## src/rtl/rr_handshake_mux.sv

```systemverilog
// N-input registered round-robin arbitrating mux with valid/ready on every channel.
// Optional burst locking is compiled in with the RR_MUX_LOCK_EN macro (adds port in_lock).
module rr_handshake_mux #(
   parameter int WIDTH      = 16,
   parameter int NUM_INPUTS = 4,
   localparam int SEL_W     = (NUM_INPUTS > 1) ? $clog2(NUM_INPUTS) : 1
) (
   input  logic                        clk,
   input  logic                        rst,
   input  logic [NUM_INPUTS-1:0]       in_valid,
   input  logic [NUM_INPUTS*WIDTH-1:0] in_data,
   output logic [NUM_INPUTS-1:0]       in_ready,
`ifdef RR_MUX_LOCK_EN
   input  logic                        in_lock,
`endif
   input  logic                        force_en,
   input  logic [SEL_W-1:0]            force_sel,
   output logic                        out_valid,
   output logic [WIDTH-1:0]            out_data,
   output logic [SEL_W-1:0]            out_src,
   input  logic                        out_ready
);

   // Handshake: a word moves on a channel in any cycle where valid && ready are both
   // high at the rising edge; a source holds valid and data stable until that happens.

   logic [SEL_W-1:0]      ptr;
   logic                  load_en;
   logic [NUM_INPUTS-1:0] cand;
   logic                  win_found;
   logic [SEL_W-1:0]      win_idx;
   logic                  take;
   logic [WIDTH-1:0]      win_word;
   logic                  lock_active;
   logic [SEL_W-1:0]      lock_src;
   logic                  forced_mode;

   assign load_en     = !out_valid || out_ready;
   assign forced_mode = force_en && !lock_active;

   always_comb begin
      cand = '0;
      if (lock_active) begin
         cand[lock_src] = in_valid[lock_src];
      end else if (force_en) begin
         if ({1'b0, force_sel} < NUM_INPUTS[SEL_W:0])
            cand[force_sel] = in_valid[force_sel];
      end else begin
         cand = in_valid;
      end
   end

   // Search starts just past the last normal-mode winner, wrapping around.
   always_comb begin
      win_found = 1'b0;
      win_idx   = '0;
      for (int k = 1; k <= NUM_INPUTS; k++) begin
         if (!win_found && cand[(int'(ptr) + k) % NUM_INPUTS]) begin
            win_found = 1'b1;
            win_idx   = SEL_W'((int'(ptr) + k) % NUM_INPUTS);
         end
      end
   end

   assign take     = win_found && load_en && !rst;
   assign win_word = in_data[win_idx*WIDTH +: WIDTH];

   always_comb begin
      in_ready = '0;
      if (take)
         in_ready[win_idx] = 1'b1;
   end

   always_ff @(posedge clk) begin
      if (rst) begin
         out_valid <= 1'b0;
         out_data  <= '0;
         out_src   <= '0;
         ptr       <= SEL_W'(NUM_INPUTS - 1);
      end else if (load_en) begin
         if (take) begin
            out_valid <= 1'b1;
            out_data  <= win_word;
            out_src   <= win_idx;
            if (!forced_mode)
               ptr <= win_idx;
         end else begin
            out_valid <= 1'b0;
         end
      end
   end

`ifdef RR_MUX_LOCK_EN
   // A locked burst ends with the first beat from the lock owner that drops in_lock.
   always_ff @(posedge clk) begin
      if (rst) begin
         lock_active <= 1'b0;
         lock_src    <= '0;
      end else if (take) begin
         if (in_lock) begin
            lock_active <= 1'b1;
            lock_src    <= win_idx;
         end else begin
            lock_active <= 1'b0;
         end
      end
   end
`else
   assign lock_active = 1'b0;
   assign lock_src    = '0;
`endif

endmodule

```

## config.mk

```make
export PLATFORM = asap7
export DESIGN_NAME = rr_handshake_mux
export DESIGN_NICKNAME = d
export VERILOG_FILES = /design/src/rtl/rr_handshake_mux.sv
export SDC_FILE = /design/constraint.sdc
export NUM_CORES = 1
export LEC_CHECK = 0
export BUFFER_PORTS_ARGS = -buffer_cell BUFx2_ASAP7_75t_R
export CORE_UTILIZATION = 49
export CORNER = TC
export DETAILED_ROUTE_END_ITERATION = 16
export PLACE_DENSITY = 0.94
export SLEW_MARGIN = 20
export SYNTH_ARGS = -nofsm -noshare
export SYNTH_HDL_FRONTEND = slang
export SYNTH_SLANG_ARGS = --single-unit
```

## constraint.sdc

```tcl
# times in ps, capacitances in fF
create_clock -name clk -period 445 [get_ports clk]
set_input_delay 66.75 -clock clk [delete_from_list [all_inputs] [get_ports clk]]
set_output_delay 66.75 -clock clk [all_outputs]
set_load 5 [all_outputs]
```

==> metrics.txt <==
outcome=finished clean; Distinct cells, synth=28; Hold Crit Depth=3; CP startpoint kind=flop; Synth-to-Final Area Change=33.0%; Wirelength per Cell=1.92 µm; die width=9.38 µm; Synth async-reset ratio=0; syn avg cell area=0.114 µm²; core area=53.5 µm²; reg2reg end=out_data[8]; Gate power share=0.553; fmax=2290 MHz; # IOs=97; Final Util=0.662; largest net degree at the start of global routing=37; yosys warns=1; TritonCTS Buffers=3; fin crit share=0.982; first-pass GRT wire length=1.12 mm; Clock Power Share=0.124; crit end category=output port; Die Ht=9.38 µm; leading cell type in the layout, fill and taps excluded=BUFx2; crit path kind=reg2out; RSZ-0062 raised after global routing=no; share of layout cells above drive strength 1=0.503; flops & latches, synth=21; GRT Total Usage=0.0988; GPL Wtd Cong=0.525; DR vias/cell=6.92; hold endpoint=out_data[5]; Seq/Total Area, Yosys=0.230; DP HPWL=577 µm; Rel. slew slack=0.670; DRT antenna net count=0; Cells after Synth=234; setup TNS=0 ps; Worst R2R Path Depth=9; top_reg_cell synth=DFFHQNx1; CTS H-tree lvls=1; # Max-Cap Violations=0; final wirelength=746 µm; clock root cell=BUFx2; Worst-Skew Late Latency=50 ps; cell area after synthesis=26.7 µm²; clk buf depth=2; Worst path max stage delay=76 ps; via count=2685; post-layout net count=409; die area=87.9 µm²; initial DRC count=41; P_sw=90.8 µW; Mapped Nets=308; Hold WC Path Type=in2reg; Cell Rows=27; GRT overflow=0; crit-path cells=INVx3 > AND3x2 > AO21x2 > AO32x1 > AO32x2 > NOR2x2 > OR3x1 > INVx1 > BUFx2; hold-fix buffers at CTS=0; Min Clock Period, post-route=437 ps; worst vdd ir=1640 µV; Final Hold Viols=0; vias in the first global route=2507; worst slew pin tran=105 ps; IO Port Bufs=96; Final Setup Violations=0; clock sink total=21; starting density of the core=0.498; DRC Markers=0; Critical Path Slowest Stage Cell=DFFHQNx2; leakage power=0.0296 µW; area of the multi-input gates=17.5 µm²; CTS tree=done; reg-to-reg startpoint=ptr[0]; Max Fanout on Critical Path=7; CP Data Arrival Time=370 ps; power per cell area=6310 nW/µm²; diode count=0; Worst Skew=4.87 ps; Sequential Area=6.14 µm²; switch share=0.406; commonest non-fill, non-tap cells in the layout=BUFx2 (100), INVx1 (35), OA21x2 (33), DFFHQNx1 (20), BUFx3 (14); Data required, critical path=378 ps; DRT Pass-1 Iters=4; register share of total power=0.323; CTS clock-pin slew for the worst setup and hold paths=40 ps; flop-to-flop setup slack=51 ps; filler cell count=269; Internal=133 µW; min-delay src=in_data[53]; pins over their slew limit=0
[logic make-up (layout without fill, tap and decap cells)]
| family | count (synthesis) | count (layout) | synth area share |
|---|---|---|---|
| and+or+nand+nor | 67 | 68 | 0.237 |
| DFF | 21 | 21 | 0.230 |
| AOI/OAI and AO/OA | 94 | 94 | 0.414 |
| buffers and inverters | 52 | 151 | 0.119 |
[state kept, by name, indices dropped and copies added (netlist names)]
| register | count |
|---|---|
| out_data | 16 |
| out_src | 2 |
| out_valid | 1 |
| ptr | 2 |
[metrics by stage]
stage / instance area (µm²) / setup WS [ps] / hold slack (ps) / power [µW] / instances
global route: 35.5 / 1.64 / 38.5 / 229 / 388
finish: 35.5 / 7.86 / 37.9 / 224 / 388
CTS: 34.9 / 1.45 / 39.5 / 219 / 382
global placement: 34.4 / 45.6 / 63.6 / 191 / 376
detailed placement: 34.4 / 40.3 / 63.8 / 193 / 376
floorplan: 26.7 / 52.4 / 69.5 / 168 / 234
[worst max path at each step]
| stage | from | endpoint | slack [ps] | cells past startpoint |
|---|---|---|---|---|
| global route | ptr[0] | in_ready[0] | 2 | 9 |
| finish | ptr[0] | in_ready[0] | 8 | 9 |
| floorplan | ptr[0] | in_ready[0] | 52 | 10 |
| detailed placement | force_sel[1] | in_ready[0] | 40 | 10 |
| global placement | force_sel[1] | in_ready[0] | 46 | 10 |
| CTS | ptr[0] | in_ready[0] | 1 | 9 |
[synthesized netlist by cell type (all sizes together) (2+ instances only)]
library cell | n | share of area
AND2 | 8 | 0.028
AND3 | 13 | 0.043
AO21 | 15 | 0.050
AO32 | 13 | 0.057
AOI21 | 8 | 0.035
AOI211 | 13 | 0.085
BUF | 16 | 0.059
DFFHQN | 21 | 0.23
INV | 36 | 0.060
NAND2 | 10 | 0.033
NOR2 | 5 | 0.019
NOR3 | 2 | 0.012
OA21 | 33 | 0.13
OAI21 | 4 | 0.017
OAI22 | 6 | 0.033
OR2 | 5 | 0.016
OR3 | 11 | 0.036
OR4 | 12 | 0.046
[power groups by stage]
stage               Combinational (µW)  Sequential (µW)  Clock [µW]
finish                             124             72.2        27.6
global route                       128             72.5        28.8
CTS                                119             72.3        27.2
detailed placement                 118             74.9           0
global placement                   116             74.8           0
floorplan                         93.6             74.5           0
[layer usage]
metal | routed length [µm] | part of all wire | global-route usage
M7 | 0 | 0 | 0
M6 | 0 | 0 | 0
M5 | 39 | 0.052 | 0.0338
M4 | 104 | 0.14 | 0.0342
M3 | 354 | 0.47 | 0.201
M2 | 247 | 0.33 | 0.210
[timing repair]
| item | 4_1_cts | 5_1_grt |
|---|---|---|
| gates cloned | 0 | 1 |
| pin swaps | 0 | 0 |
| hold endpoints to repair | 0 | 0 |
| endpoints found under the setup margin | 2 | 4 |
| resized for setup | 1 | 1 |
| setup buffers | 2 | 5 |
[worst max-delay path: cells and delay by family (launching register included)]
family | cells | cell delay, ps
simple gates | 3 | 94
compound gates | 3 | 93
flops | 1 | 76
buf+inv | 3 | 56
[area by class of cell]
class                   instances  area share
clock buffers                   4     0.00822
multi-input cells             162       0.493
well taps                      54      0.0444
repair buffers                111       0.236
inverters                      36      0.0452
flip-flops and latches         21       0.173
Power figures use the tool's default switching activity.
